<file path="config.mk">
export PLATFORM = ihp-sg13g2
export DESIGN_NAME = adc_frame_serializer
export DESIGN_NICKNAME = d
export VERILOG_FILES = /design/src/rtl/adc_frame_serializer.sv
export SDC_FILE = /design/constraint.sdc
export NUM_CORES = 1
export LEC_CHECK = 0
export BUFFER_PORTS_ARGS = -buffer_cell sg13g2_buf_2
export CORE_UTILIZATION = 28
export DETAILED_ROUTE_END_ITERATION = 8
export SYNTH_ARGS = -nofsm -noshare
export SYNTH_HDL_FRONTEND = slang
export SYNTH_SLANG_ARGS = --single-unit
</file>
<file path="constraint.sdc">
create_clock -name clk -period 1.9 [get_ports clk]
set_input_delay 0.19 -clock clk [delete_from_list [all_inputs] [get_ports clk]]
set_output_delay 0.19 -clock clk [all_outputs]
set_load 0.02 [all_outputs]
</file>
<file path="src/rtl/adc_frame_serializer.sv">
// adc_frame_serializer
// Turns parallel multi-lane sample frames into per-lane MSB-first serial streams.
// A frame clock runs high during the first half of every frame.
// One holding register decouples the source from the shifter, so frames can stream back-to-back.
// Every output is derived from registers only, so no input reaches an output combinationally.
//
// state | meaning
// IDLE  | shifter empty; lanes and frame clock driven low
// SHIFT | one bit per lane per cycle; bit_idx counts 0..DATA_WIDTH-1
module adc_frame_serializer #(
  parameter int DATA_WIDTH   = 12,
  parameter int NUM_CHANNELS = 16,
  parameter int CNT_WIDTH    = 16
) (
  input  logic                               clk,
  input  logic                               reset_n,
  input  logic [NUM_CHANNELS*DATA_WIDTH-1:0] s_data,
  input  logic                               s_valid,
  output logic                               s_ready,
  input  logic                               stream_en,
  input  logic                               clear_err,
  output logic [NUM_CHANNELS-1:0]            ser_data_out,
  output logic                               ser_frame_clk,
  output logic                               busy,
  output logic                               underrun,
  output logic [CNT_WIDTH-1:0]               frames_sent
);

  localparam int FW    = NUM_CHANNELS * DATA_WIDTH;
  localparam int IDX_W = (DATA_WIDTH > 1) ? $clog2(DATA_WIDTH) : 1;
  localparam logic [IDX_W-1:0] LAST_IDX = IDX_W'(DATA_WIDTH - 1);
  localparam logic [IDX_W-1:0] HALF_IDX = IDX_W'(DATA_WIDTH / 2);

  typedef enum logic {IDLE = 1'b0, SHIFT = 1'b1} state_t;

  state_t               state_q, state_d;
  logic [FW-1:0]        hold_q, hold_d;
  logic [FW-1:0]        shift_q, shift_d;
  logic                 hold_full_q, hold_full_d;
  logic [IDX_W-1:0]     bit_idx_q, bit_idx_d;
  logic                 underrun_q, underrun_d;
  logic [CNT_WIDTH-1:0] frames_q, frames_d;

  logic handshake;
  logic last_bit;
  logic load;

  // The ready flag is simply the inverse of the holding-register occupancy flop.
  assign s_ready     = ~hold_full_q;
  assign handshake   = s_valid & ~hold_full_q;
  assign last_bit    = (state_q == SHIFT) && (bit_idx_q == LAST_IDX);
  // Load happens from IDLE, or gaplessly at the last bit when the next frame is already waiting.
  assign load        = hold_full_q & ((state_q == IDLE) | last_bit);
  assign underrun    = underrun_q;
  assign frames_sent = frames_q;

  // State register.
  always_ff @(posedge clk or negedge reset_n) begin
    if (!reset_n) begin
      state_q <= IDLE;
    end else begin
      state_q <= state_d;
    end
  end

  // Next-state logic: leave IDLE once a frame is held, return only when the source runs dry.
  always_comb begin
    state_d = state_q;
    case (state_q)
      IDLE:    if (hold_full_q) state_d = SHIFT;
      SHIFT:   if (last_bit && !hold_full_q) state_d = IDLE;
      default: state_d = IDLE;
    endcase
  end

  // Output logic: lanes show the shifter MSBs only while shifting.
  always_comb begin
    busy          = (state_q == SHIFT);
    ser_frame_clk = (state_q == SHIFT) && (bit_idx_q < HALF_IDX);
    ser_data_out  = '0;
    for (int k = 0; k < NUM_CHANNELS; k++) begin
      ser_data_out[k] = (state_q == SHIFT) & shift_q[k*DATA_WIDTH + DATA_WIDTH - 1];
    end
  end

  // Datapath next values: holding register, shifter, bit index, counter and sticky flag.
  always_comb begin
    hold_d      = hold_q;
    hold_full_d = hold_full_q;
    shift_d     = shift_q;
    bit_idx_d   = bit_idx_q;
    frames_d    = frames_q;
    underrun_d  = underrun_q;

    // handshake requires an empty hold and load a full one, so they never coincide.
    if (handshake) begin
      hold_d      = s_data;
      hold_full_d = 1'b1;
    end

    if (load) begin
      shift_d     = hold_q;
      bit_idx_d   = '0;
      hold_full_d = 1'b0;
    end else if ((state_q == SHIFT) && !last_bit) begin
      bit_idx_d = bit_idx_q + IDX_W'(1);
      for (int k = 0; k < NUM_CHANNELS; k++) begin
        shift_d[k*DATA_WIDTH +: DATA_WIDTH] = {shift_q[k*DATA_WIDTH +: DATA_WIDTH-1], 1'b0};
      end
    end

    // A new underrun overrides a simultaneous clear.
    if (clear_err) underrun_d = 1'b0;
    if (last_bit) begin
      frames_d = frames_q + CNT_WIDTH'(1);
      if (!hold_full_q && stream_en) underrun_d = 1'b1;
    end
  end

  // Datapath registers.
  always_ff @(posedge clk or negedge reset_n) begin
    if (!reset_n) begin
      hold_q      <= '0;
      hold_full_q <= 1'b0;
      shift_q     <= '0;
      bit_idx_q   <= '0;
      frames_q    <= '0;
      underrun_q  <= 1'b0;
    end else begin
      hold_q      <= hold_d;
      hold_full_q <= hold_full_d;
      shift_q     <= shift_d;
      bit_idx_q   <= bit_idx_d;
      frames_q    <= frames_d;
      underrun_q  <= underrun_d;
    end
  end

endmodule

</file>
Word level (Yosys, flattened, before mapping)
Index checks and enable logic that the tools add are counted.
{"block": "op_classes", "mux": 12, "n_lt_le_gt_ge": 1, "add_sub_neg": 2, "n_reduce_logical": 9, "eq_ne": 1, "bitwise_logic": 21}
{"cell": "192-bit two-way mux", "count": 2}
{"cell": "1-bit AND", "count": 18}
{"cell": "16-bit by 1-bit adder with 16-bit output, second input constant", "count": 1}
{"cell": "4-bit two-way mux", "count": 2}
{"cell": "1-bit two-way mux", "count": 7}
{"cell": "1-bit logical AND", "count": 5}
{"cell": "4-bit by 1-bit adder with 4-bit output, second input constant", "count": 1}
{"cell": "4-bit equality test, second input constant", "count": 1}
{"cell": "4-bit by 3-bit < comparator with 1-bit output, second input constant", "count": 1}
{"cell": "2-bit nonzero test", "count": 2}
{"cell": "1-bit zero test", "count": 2}
{"cell": "1-bit inverter", "count": 2}
{"cell": "1-bit case mux with 2 select lines", "count": 1}
{"cell": "1-bit OR", "count": 1}
{"block": "word_totals", "regBits": 407, "output_inout_bits": 36}

Logic depth before layout (Yosys ltp)
Gate-level depths: netlist of run 1.
{"block": "logic_depth", "depth_word": 6, "mapped_depth": 8, "ltp_nobuf": 4}

Worst setup path before layout of run 1
No wires, ideal clock.
{"block": "synth_path", "path_type": "reg-to-reg", "start": "reg state_q (netlist: busy)", "end": "reg shift_q[100]", "period_less_slack_ns": 0.984, "arrival_ns": 0.857, "slack_ns": 0.916, "stages_incl_launch_ff": 9, "required_ns": 1.772, "path_cell_list": "dfrbpq_1 -> buf_4 -> inv_1 -> a21oi_1 -> buf_8 -> buf_16 -> buf_8 -> nand2_1 -> o21ai_1"}
{"block": "synth_between", "elab_chain_cells": 4}
{"element": "start: declaration", "line": "36", "rtl": "state_t state_q, state_d;"}
{"element": "start signal: assignment", "line": "62", "rtl": "state_q <= state_d;"}
{"element": "1-bit logical AND or 1-bit inverter (tied branches)", "line": "51, 53"}
{"element": "1-bit OR or 1-bit zero test (tied branches)", "line": "53, 105"}
{"element": "1-bit AND or 1-bit logical AND (tied branches)", "line": "53, 105"}
{"element": "192-bit two-way mux or 2-bit nonzero test (tied branches)"}
{"element": "end signal: assignment", "line": "132", "rtl": "shift_q <= shift_d;"}
{"element": "end: declaration", "line": "38", "rtl": "logic [FW-1:0] shift_q, shift_d;"}
Parallel ways exist; a longest one is shown, timed or not.
A chain may end at the register's enable or synchronous reset.

Worst setup path in the final report of run 1
{"block": "layout_path", "start": "reg state_q (netlist: busy)", "end": "out ser_data_out[8]"}
{"block": "layout_between", "elab_chain_cells": 1}
{"element": "1-bit AND", "line": "82", "rtl": "ser_data_out[k] = (state_q == SHIFT) & shift_q[k*DATA_WIDTH + DATA_WIDTH - 1];"}
{"element": "end: declaration", "line": "22", "rtl": "output logic [NUM_CHANNELS-1:0] ser_data_out,"}
No other way between the ends.

==> results by stage, run 1 <==
Die:
- The floorplan step defined a die boundary enclosing 141000 sq um.
- In this run the core area contains 89 standard-cell rows.
- The flow inserted 0 tap cells.
- From left edge to right edge, the die measures 376 um.
- The I/O pin count is 233.
- The die is 376 um tall.
- The area of the core region is 114000 sq um.
- For this configuration, the core starts out at a cell density of 28.4%.

Logic synthesis:
- Synthesis instantiated 28 different standard cells from the library.
- The synthesis-stage register bit count is 407.
- The main combinational cell family by area after synthesis is simple AND/OR/NAND/NOR gates.
- The post-synthesis instance total is 1558.
- Summing the areas of all and, or, nand and nor instances in the mapped netlist gives 11.3% of the synthesized area.
- The part of the Yosys area used for sequential elements is 61.3%.
- After synthesis, the cell types taking the most area are sg13g2_dfrbpq_1 (61%), sg13g2_mux2_1 (11%), sg13g2_and2_1 (5.9%), sg13g2_a21oi_1 (5.5%), sg13g2_o21ai_1 (5.0%).
- The synthesized netlist devotes 10.6% of its cell area to compound gates.
- For this run, the number of Yosys warnings is 1.
- Summed over its instances, the top area cell type makes up 61.3% of the synthesized netlist area.
- The post-synthesis mux area share is 10.7%.
- The mean post-synth cell area is 20.9 sq um.
- The largest area contributor in the synthesized netlist is sg13g2_dfrbpq_1.
- Synthesis produced a netlist with a net count of 1755.
- Summing every instance area after synthesis gives 32500 sq um.
- Of the total synthesized cell area, the portion taken by XOR and XNOR cells is 0.759%.

Worst setup path:
- On the critical path, the stage with the largest delay is an instance of sg13g2_buf_1.
- The signal on the critical path passes through buf_1 > buf_1 > buf_1 > and2_1 > buf_2.
- At the worst endpoint, the arrival time is 1.30 ns.
- The setup slack on the worst flop-to-flop path is 0.50 ns.
- The largest stage delay on the critical path is 0.24 ns.
- The worst setup path is launched from a register.
- The worst setup path is captured at an output pin.
- The total buffers and inverters traversed by the critical path is 4.
- Among cell families on the critical path, the largest total delay comes from buffers and inverters.
- In this run the worst path has a maximum fanout of 8.
- By instance count, the cell type seen most on the critical path is sg13g2_buf_1.
- For the worst setup path, the data required time is 1.71 ns.
- The kind of critical path is reg2out.

Pwr:
- Sequential cells burn 56.0% of the power.
- The share of total power dissipated in the clock network is 23.8%.
- Combinational logic is responsible for 20.2% of the overall power.
- For this design the total switching power over the nets is 6.90 mW.
- In this run the static leakage power is 5040 nW.
- Across the VDD grid, the largest voltage drop is 19.2 mV.
- Of the total power, the share spent switching nets is 21.8%.
- Power spread over the standard cell area amounts to 832 nW/um^2.
- The design internal power is 24.7 mW.
- The overall power after layout is 31.6 mW.

Finish:
- After routing the design area is 38000 sq um.
- Excluding fillers, the count of instances in the completed layout stands at 2003.
- After filler insertion, the fill cell instance count of the layout stands at 7218.
- The net total in the final layout is 2196.
- The growth of design area from synthesis to finish is 16.8%.
- Cells with a size suffix above 1 make up 16.5% of the layout.
- The final cell utilization of the core is 33.2%.
- The count of inserted antenna diode cells is 0.

Placement:
- The HPWL after detailed placement is 47800 um.
- Port buffering added 232 buffers.
- Including well taps, the total number of placed cells is 1936.
- The post-placement cell area is 35000 sq um.
- Routability-driven placement finished with a final weighted congestion of 0.528.

Clock tree:
- The number of gates resized after cts is 0.
- The H-tree depth reported by CTS is 3.
- The clock drives 407 sinks.
- Clock tree synthesis selected as its root buffer the cell sg13g2_buf_16.
- The number of clock buffers inserted by TritonCTS is 60.
- The longest clock path from root to sink contains 3 buffers.
- TritonCTS built the clock tree.
- Clock-pin slew was measured on the worst setup and hold paths at 0.03 ns.
- The later pin in the worst-skew pair is clocked with a latency of 0.29 ns.
- The number of buffers inserted to repair setup after CTS is 0.

Drt:
- Wire segments on Metal3 add up to 26800 um in the final route.
- After detailed routing, the average wire length per cell comes to 30.4 um.
- For this run, the detailed router's first-pass iteration total came to 7.
- For this block, the via count after detailed routing is 12.1k.
- After detailed routing, the total wire length is 61000 um.
- The detail route stage leaves a number of antenna-violating nets equal to 0.
- After detailed routing, the wire length on Metal2 is 33900 um.
- For this block, the initial DRC count from the detailed router was 467.
- In the routed layout, each cell is associated on average with a via count of 6.04.
- Detailed routing placed a total of 316 um of wire on Metal4.
- In the routed design, unresolved DRC markers number 0.
- The highest metal layer used by the detailed router is Metal4.

Timing:
- Setup repair after global routing left no endpoint under its margin.
- The max-fanout violation count is 0.
- Measured against its own limit, the worst slew margin works out to 76.4%.
- The worst setup skew after layout is 0.0114 ns.
- The worst path needs 1.49 ns of the cycle, external delays included.
- In the finished design, the share of the clock period the worst path needs comes to 78.2%.
- The number of pins with negative max-slew slack in the final report is 0.
- Static timing analysis puts the maximum clock frequency at 673 MHz.
- The hold violation total from the final report is 0.
- The number of failing setup endpoints in the final timing report is 0.
- For the pin with the worst max-slew slack, the measured transition is 0.592 ns.
- Adding up every negative setup slack in the final design gives 0 ns.

Global routing:
- The initial antenna violation count is 0.
- The pin count of the biggest net entering global routing is 9.
- The total global-route track usage is 5.59%.
- The remaining global-route overflow is 0.
- The first global-routing pass estimated 93700 um of wire.
- The via count of the first global-routing pass is 13.3k.

Flow run:
- The max capacitance violation total is 0.

Worst hold path:
- The path category of the worst min-delay check is in2reg.

Status:
- The run finished with clean final reports.
[power by group through the flow]
stage	Sequential (mW)	Combinational (mW)	Clock (mW)
after floorplan	17.3	5.23	0
after global placement	17.8	6.28	0
after detailed placement	17.8	6.42	0
after CTS	17.8	6.46	7.62
after global routing	18.0	7.20	7.94
final	17.7	6.38	7.51
[cell families (layout without fill, tap and decap cells)]
family / count (synthesis) / after routing
buffers and inverters: 125 / 570
and+or+nand+nor: 438 / 438
muxes: 192 / 192
xor gates and xnor gates: 17 / 17
DFF: 407 / 407
AOI/OAI and AO/OA: 379 / 379
[through the flow]
step | worst slack, ns | hold slack, ns
2_1_floorplan | 0.916 | 0.263
3_3_place_gp | 0.512 | 0.267
3_5_place_dp | 0.474 | 0.268
4_1_cts | 0.245 | 0.000858
5_1_grt | 0.149 | 0.0139
6_report | 0.414 | 0.0776
[synthesized netlist by cell type]
library cell	number
sg13g2_buf_4	17
sg13g2_nor4_2	4
sg13g2_or4_1	1
sg13g2_mux2_1	192
sg13g2_o21ai_1	181
sg13g2_buf_8	36
sg13g2_inv_4	1
sg13g2_xnor2_1	10
sg13g2_nand2_2	1
sg13g2_nand4_1	4
sg13g2_buf_2	26
sg13g2_and2_1	211
sg13g2_nor2b_1	1
sg13g2_inv_1	11
sg13g2_a22oi_1	1
sg13g2_nor2b_2	1
sg13g2_nand3_1	4
sg13g2_nand2b_1	2
sg13g2_buf_1	32
sg13g2_nor2_1	19
sg13g2_a21oi_1	196
sg13g2_xor2_1	7
sg13g2_nand2_1	183
sg13g2_a21o_1	1
sg13g2_buf_16	2
sg13g2_and4_1	1
sg13g2_dfrbpq_1	407
sg13g2_nor3_1	6
[state kept, by name, summed over array words and instances, names as in the netlist]
| signal | flops |
|---|---|
| hold_q | 192 |
| shift_q | 192 |
| frames_sent | 16 |
| busy | 1 |
| underrun | 1 |
| hold_full_q | 1 |
| bit_idx_q | 4 |
[worst paths after layout]
kind                                              from                          end  cells after the start
setup / recovery                        busy$_DFF_PN0_              ser_data_out[8]                      5
hold / removal                               stream_en           underrun$_DFF_PN0_                      3
setup reg to reg              bit_idx_q[1]$_DFFE_PN0P_  frames_sent[11]$_DFFE_PN0P_                      4
hold reg to reg            frames_sent[15]$_DFFE_PN0P_  frames_sent[15]$_DFFE_PN0P_                      1
max in group asynchronous                      reset_n   frames_sent[6]$_DFFE_PN0P_                      4
min in group asynchronous                      reset_n       hold_q[30]$_DFFE_PN0P_                      1
[placed cells by master (no fill, tap or decap), types with 4 or more instances in the layout]
cell and n:
sg13g2_a21oi_1 196, sg13g2_and2_1 211, sg13g2_buf_1 233, sg13g2_buf_16 66
sg13g2_buf_2 250, sg13g2_buf_8 6, sg13g2_dfrbpq_1 407, sg13g2_inv_1 12
sg13g2_mux2_1 192, sg13g2_nand2_1 183, sg13g2_nand3_1 4, sg13g2_nand4_1 4
sg13g2_nor2_1 19, sg13g2_nor3_1 6, sg13g2_nor4_2 4, sg13g2_o21ai_1 181
sg13g2_xnor2_1 10, sg13g2_xor2_1 7
[layer usage]
layer	vias to the layer above	GRT usage (%)
Metal1	6531	-
Metal2	5490	13.7
Metal3	70	9.06
Metal4	0	0
Metal5	-	0
[final cells by class]
class	count	area (sq um)	share of cell area, %
Sequential cell	407	19900	52.5
Multi-Input combinational cell	1026	10900	28.6
Timing Repair Buffer	492	4180	11.0
Clock buffer	65	2950	7.76
Inverter	12	70.8	0.186
Clock inverter	1	5.44	0.0143
[worst register-to-register path, stage delays in order (launching register included)]
cell             delay [ns]
sg13g2_dfrbpq_1        0.21
sg13g2_and2_1          0.16
sg13g2_nand4_1         0.52
sg13g2_nor4_2          0.25
sg13g2_xor2_1          0.13
[timing repair]
action / 4_1_cts / 5_1_grt
hold buffers: 1 / 0
endpoints found under the hold margin: 1 / 0
endpoints found under the setup margin: 0 / 0
Note: power is estimated with default switching activity, not from simulation.
==> run 2: changes to the inputs <==
--- a/config.mk
+++ b/config.mk
@@ -5,6 +5,7 @@
 export SDC_FILE = /design/constraint.sdc
 export NUM_CORES = 1
 export LEC_CHECK = 0
+export ABC_AREA = 1
 export BUFFER_PORTS_ARGS = -buffer_cell sg13g2_buf_2
 export CORE_UTILIZATION = 28
 export DETAILED_ROUTE_END_ITERATION = 8
==> constraint.sdc (replaced) <==
create_clock -name clk -period 1.3 [get_ports clk]
set_input_delay 0.13 -clock clk [delete_from_list [all_inputs] [get_ports clk]]
set_output_delay 0.13 -clock clk [all_outputs]
set_load 0.02 [all_outputs]
==> results by stage, run 2 <==
Status:
- Result of the run: finished with violations (was finished clean).
- The checks that failed: setup timing.

Logic synthesis:
- The simple-gate share of the synthesized area came to 19.9% (was 11.3%).
- The most common cell in the synthesized netlist is sg13g2_nand2_1 (was sg13g2_dfrbpq_1).
- The post-synthesis mux area share is 10.3% (was 10.7%).
- Leading cell types by total area after synthesis: sg13g2_dfrbpq_1 (65%), sg13g2_nand2_1 (13%), sg13g2_mux2_1 (10%), sg13g2_nand3_1 (5.3%), sg13g2_buf_1 (2.0%) (was sg13g2_dfrbpq_1 (61%), sg13g2_mux2_1 (11%), sg13g2_and2_1 (5.9%), sg13g2_a21oi_1 (5.5%), sg13g2_o21ai_1 (5.0%)).
- The top-area cell type share of the netlist area came to 64.9% (was 61.3%).
- The compound-cell area share of the yosys netlist is 1.46% (was 10.6%).
- The main combinational cell family by area after synthesis is simple AND/OR/NAND/NOR gates (unchanged).
- The area share of xor/xnor cells in the synthesized design is 0.472% (was 0.759%).
- The number of distinct standard cells referenced by the synthesized netlist is 20 (was 28).
- The largest area contributor in the synthesized netlist is sg13g2_dfrbpq_1 (unchanged).
- The part of the Yosys area used for sequential elements is 64.9% (was 61.3%).
- The post-synthesis instance total was 1565 (was 1558).
- The area of the mapped netlist is 30700 sq um (was 32500 sq um).
- The synthesis-stage register bit count is 407 (unchanged).
- Most frequent cells after synthesis: sg13g2_nand2_1 (560), sg13g2_dfrbpq_1 (407), sg13g2_nand3_1 (181) (was sg13g2_dfrbpq_1 (407), sg13g2_and2_1 (211), sg13g2_a21oi_1 (196)).
- The main flop type after synthesis is sg13g2_dfrbpq_1 (unchanged).
- The total nets after synthesis is 1762 (was 1755).
- The total of warnings raised by yosys is 1 (unchanged).
- The mean post-synth cell area is 19.6 sq um (was 20.9 sq um).

Worst setup path:
- The total buffers and inverters traversed by the critical path is 0 (was 4).
- The peak fanout along the critical path is 5 (was 8).
- The kind of start point of the critical path is a register (unchanged).
- The endpoint required time on the critical path is 1.46 ns (was 1.71 ns).
- The critical path capture point type is a register (was output pin).
- The arrival time at the worst endpoint is 1.51 ns (was 1.30 ns).
- The kind of critical path is reg2reg (was reg2out).
- The cell family with the largest share of critical-path delay was simple AND/OR/NAND/NOR gates (was buffers and inverters).
- The cell occurring most often along the worst timing path is sg13g2_nor3_2 (was sg13g2_buf_1).
- Critical-path cell list: nand2_2 > nor3_2 > nand2_2 > nor3_2 > nand4_1 > nor3_2 > nand3_1 > a21oi_2 (was buf_1 > buf_1 > buf_1 > and2_1 > buf_2).
- The cell with the largest stage delay on the worst path is sg13g2_nor3_2 (was sg13g2_buf_1).
- The largest stage delay on the critical path came to 0.19 ns (was 0.24 ns).

Pwr:
- The leakage power was 4560 nW (was 5040 nW).
- The design internal power is 35.7 mW (was 24.7 mW).
- The power dissipated by switching net loads is 8.78 mW (was 6.90 mW).
- The part of the power in the clock network is 24.7% (was 23.8%).
- The switching share of power is 19.7% (was 21.8%).
- The maximum vdd ir drop is 18.1 mV (was 19.2 mV).
- The total power density per cell area is 1060 nW/um^2 (was 832 nW/um^2).
- The part of the power in registers is 57.9% (was 56.0%).
- The power share of the combinational group came to 17.4% (was 20.2%).

Global routing:
- The first-pass GRT wire length is 99200 um (was 93700 um).
- The via count of the first global-routing pass was 14.0k (was 13.3k).
- The initial antenna violation count is 0 (unchanged).
- The total global-route track usage is 6.28% (was 5.59%).
- The remaining global-route overflow was 0 (unchanged).
- The pin count of the biggest net entering global routing is 9 (unchanged).

Timing:
- The hold violation total from the final report came to 0 (unchanged).
- Setup repair after global routing missed its margin: true (was false).
- The final critical-path share of the clock period is 104%.
- The final hold slack came to 0.0476 ns (was 0.0776 ns).
- The setup slack of the critical path after layout is -0.0475 ns (was 0.414 ns).
- The number of failing setup endpoints in the final timing report is 3 (was 0).
- The relative max-transition margin is 89.8% (was 76.4%).
- The slew at the pin closest to its max-slew limit is 0.257 ns (was 0.592 ns).
- The final critical path time including I/O delays and setup is 1.35 ns.
- The number of pins with negative max-slew slack in the final report is 0 (unchanged).
- The worst setup skew after layout was 0.00641 ns (was 0.0114 ns).
- For this run, the top clock speed supported by timing is 742 MHz.
- The max-fanout violation count is 0 (unchanged).

Placement:
- The placed cell count is 1970 (was 1936).
- The number of buffers inserted by port buffering is 232 (unchanged).
- The HPWL after detailed placement is 47800 um (about the same).
- The routability-driven placement congestion ratio is 0.523 (was 0.528).

Clock tree:
- The H-tree depth reported by CTS is 3 (unchanged).
- The number of clock buffers inserted by TritonCTS is 60 (unchanged).
- The clock sink total is 407 (unchanged).
- The clock tree from TritonCTS is done (unchanged).
- The maximum clock insertion buffer count is 3 (unchanged).
- The latest clock arrival within the worst-skew pair is 0.29 ns (about the same).
- The clock-pin slew on the worst setup and hold paths came to 0.02 ns (was 0.03 ns).
- The buffer cell driving the clock tree root is sg13g2_buf_16 (unchanged).

Drt:
- The first-iteration detailed-routing DRC count was 502 (was 467).
- The number of antenna-violating nets in the routed design is 0 (unchanged).
- The wire length after detailed routing is 65500 um (was 61000 um).
- The routed length per placed instance was 29.3 um (was 30.4 um).
- The first-pass detailed-route iteration total came to 4 (was 7).
- The detailed-route DRC error count is 0 (unchanged).
- The average via count per standard cell came to 5.74 (was 6.04).
- The via total after detailed routing came to 12.8k (was 12.1k).

Finish:
- The fill cell total of the finished layout is 6423 (was 7218).
- The most common cell after layout, fill and taps aside is sg13g2_nand2_1 (was sg13g2_dfrbpq_1).
- The fraction of layout cells with a size suffix above 1 is 22.1% (was 16.5%).
- Leading cell types in the layout, fill and taps excluded: sg13g2_nand2_1 (547), sg13g2_dfrbpq_1 (404), sg13g2_buf_2 (303) (was sg13g2_dfrbpq_1 (407), sg13g2_buf_2 (250), sg13g2_buf_1 (233)).
- The growth of design area from synthesis to finish is 36.5% (was 16.8%).
- The count of inserted antenna diode cells is 0 (unchanged).
- The net total in the final layout is 2431 (was 2196).
- The final cell count without fillers is 2238 (was 2003).

Die:
- The floorplan die area is 134000 sq um (was 141000 sq um).
- The area of the core region is 109000 sq um (was 114000 sq um).
- The effective utilization at floorplan is 28.3% (was 28.4%).
- The number of rows created at floorplan was 87 (was 89).
- The y dimension of the die is 366 um (was 376 um).
- The number of tap cells inserted is 0 (unchanged).
- The I/O pin count is 233 (unchanged).
- The overall die width is 366 um (was 376 um).

Worst hold path:
- The path category of the worst min-delay check is in2reg (unchanged).

Flow run:
- The max capacitance violation total is 0 (unchanged).
run 2: cell types whose count changed after synthesis, moves of 21 or more:
cell | previous run | this run
sg13g2_nand2_1 | 183 | 560
sg13g2_inv_1 | 11 | 48
sg13g2_buf_1 | 32 | 85
sg13g2_a21oi_1 | 196 | 23
sg13g2_buf_8 | 36 | 0
sg13g2_and2_1 | 211 | 1
sg13g2_o21ai_1 | 181 | 23
sg13g2_nand3_1 | 4 | 181
sg13g2_buf_2 | 26 | 5
run 2: final timing paths:
check                                          from                           to  slack (ns)  cells after the start
min reg2reg                shift_q[108]$_DFFE_PN0P_     shift_q[108]$_DFFE_PN0P_        0.29                      2
min                                      s_data[56]       hold_q[56]$_DFFE_PN0P_        0.05                      2
max                        bit_idx_q[0]$_DFFE_PN0P_  frames_sent[14]$_DFFE_PN0P_       -0.05                      8
max reg2reg                bit_idx_q[0]$_DFFE_PN0P_  frames_sent[14]$_DFFE_PN0P_       -0.05                      8
max in group asynchronous                   reset_n      hold_q[183]$_DFFE_PN0P_        0.37                      5
min in group asynchronous                   reset_n      hold_q[160]$_DFFE_PN0P_        0.20                      1
run 2: metal layers:
| layer | global-route usage (%) | vias to the layer above | routed length (um) |
|---|---|---|---|
| Metal5 | 0 | - | 85 |
| Metal1 | - | 6810 | - |
| Metal3 | 10.1 | 128 | 28600 |
| Metal2 | 15.4 | 5895 | 36000 |
| Metal4 | 0.0564 | 4 | 842 |
run 2: logic make-up (layout without fill, tap and decap cells):
kind of cell | count (synthesis) | in the layout
and+or+nand+nor | 786 | 786
AOI/OAI and AO/OA | 49 | 49
buffers and inverters | 139 | 812
muxes | 174 | 174
xor gates and xnor gates | 10 | 10
DFF | 407 | 407
run 2: final cells by class:
class                      instances  area, sq um  area share (%)
sequential                       407        19900            47.6
multi-input combinational       1019         9920            23.7
timing repair buffer             698         8840            21.1
clock buffer                      65         2950            7.03
inverter                          48          276           0.658
clock inverter                     1         5.44          0.0130
run 2: worst reg2reg max path, stage delays in order (launching register included):
cell and delay (ns):
sg13g2_dfrbpq_2 0.18, sg13g2_nand2_2 0.06, sg13g2_nor3_2 0.13, sg13g2_nand2_2 0.13, sg13g2_nor3_2 0.12, sg13g2_nand4_1 0.15, sg13g2_nor3_2 0.19, sg13g2_nand3_1 0.15
sg13g2_a21oi_2 0.09
run 2: per-stage QoR:
step | setup TNS (ns) | util (%) | setup slack, ns | power (mW) | cell area [sq um]
final | -0.104 | 38.6 | -0.0475 | 44.5 | 41900
after floorplan | -0.0402 | - | -0.0402 | 29.5 | 30700
after detailed placement | -9.10 | 32.2 | -0.256 | 32.8 | 35000
after global placement | -1.85 | 32.1 | -0.0857 | 32.5 | 35000
after global routing | -1.72 | 38.6 | -0.150 | 46.3 | 41900
after CTS | -0.447 | 37.8 | -0.107 | 44.3 | 41100
run 2: power groups by stage:
stage	combinational, mW	clock [mW]	sequential [mW]
final	7.74	11.0	25.8
after global routing	8.55	11.6	26.2
after CTS	7.39	11.1	25.8
after global placement	6.71	0	25.8
after detailed placement	6.88	0	25.9
after floorplan	4.31	0	25.2
run 2: what timing repair did:
| action | CTS | global route |
|---|---|---|
| setup buffers | 11 | 13 |
| pin swaps | 4 | 13 |
| hold endpoints to repair | 178 | 4 |
| resized for setup | 23 | 115 |
| endpoints found under the setup margin | 147 | 158 |
| hold buffers | 179 | 4 |
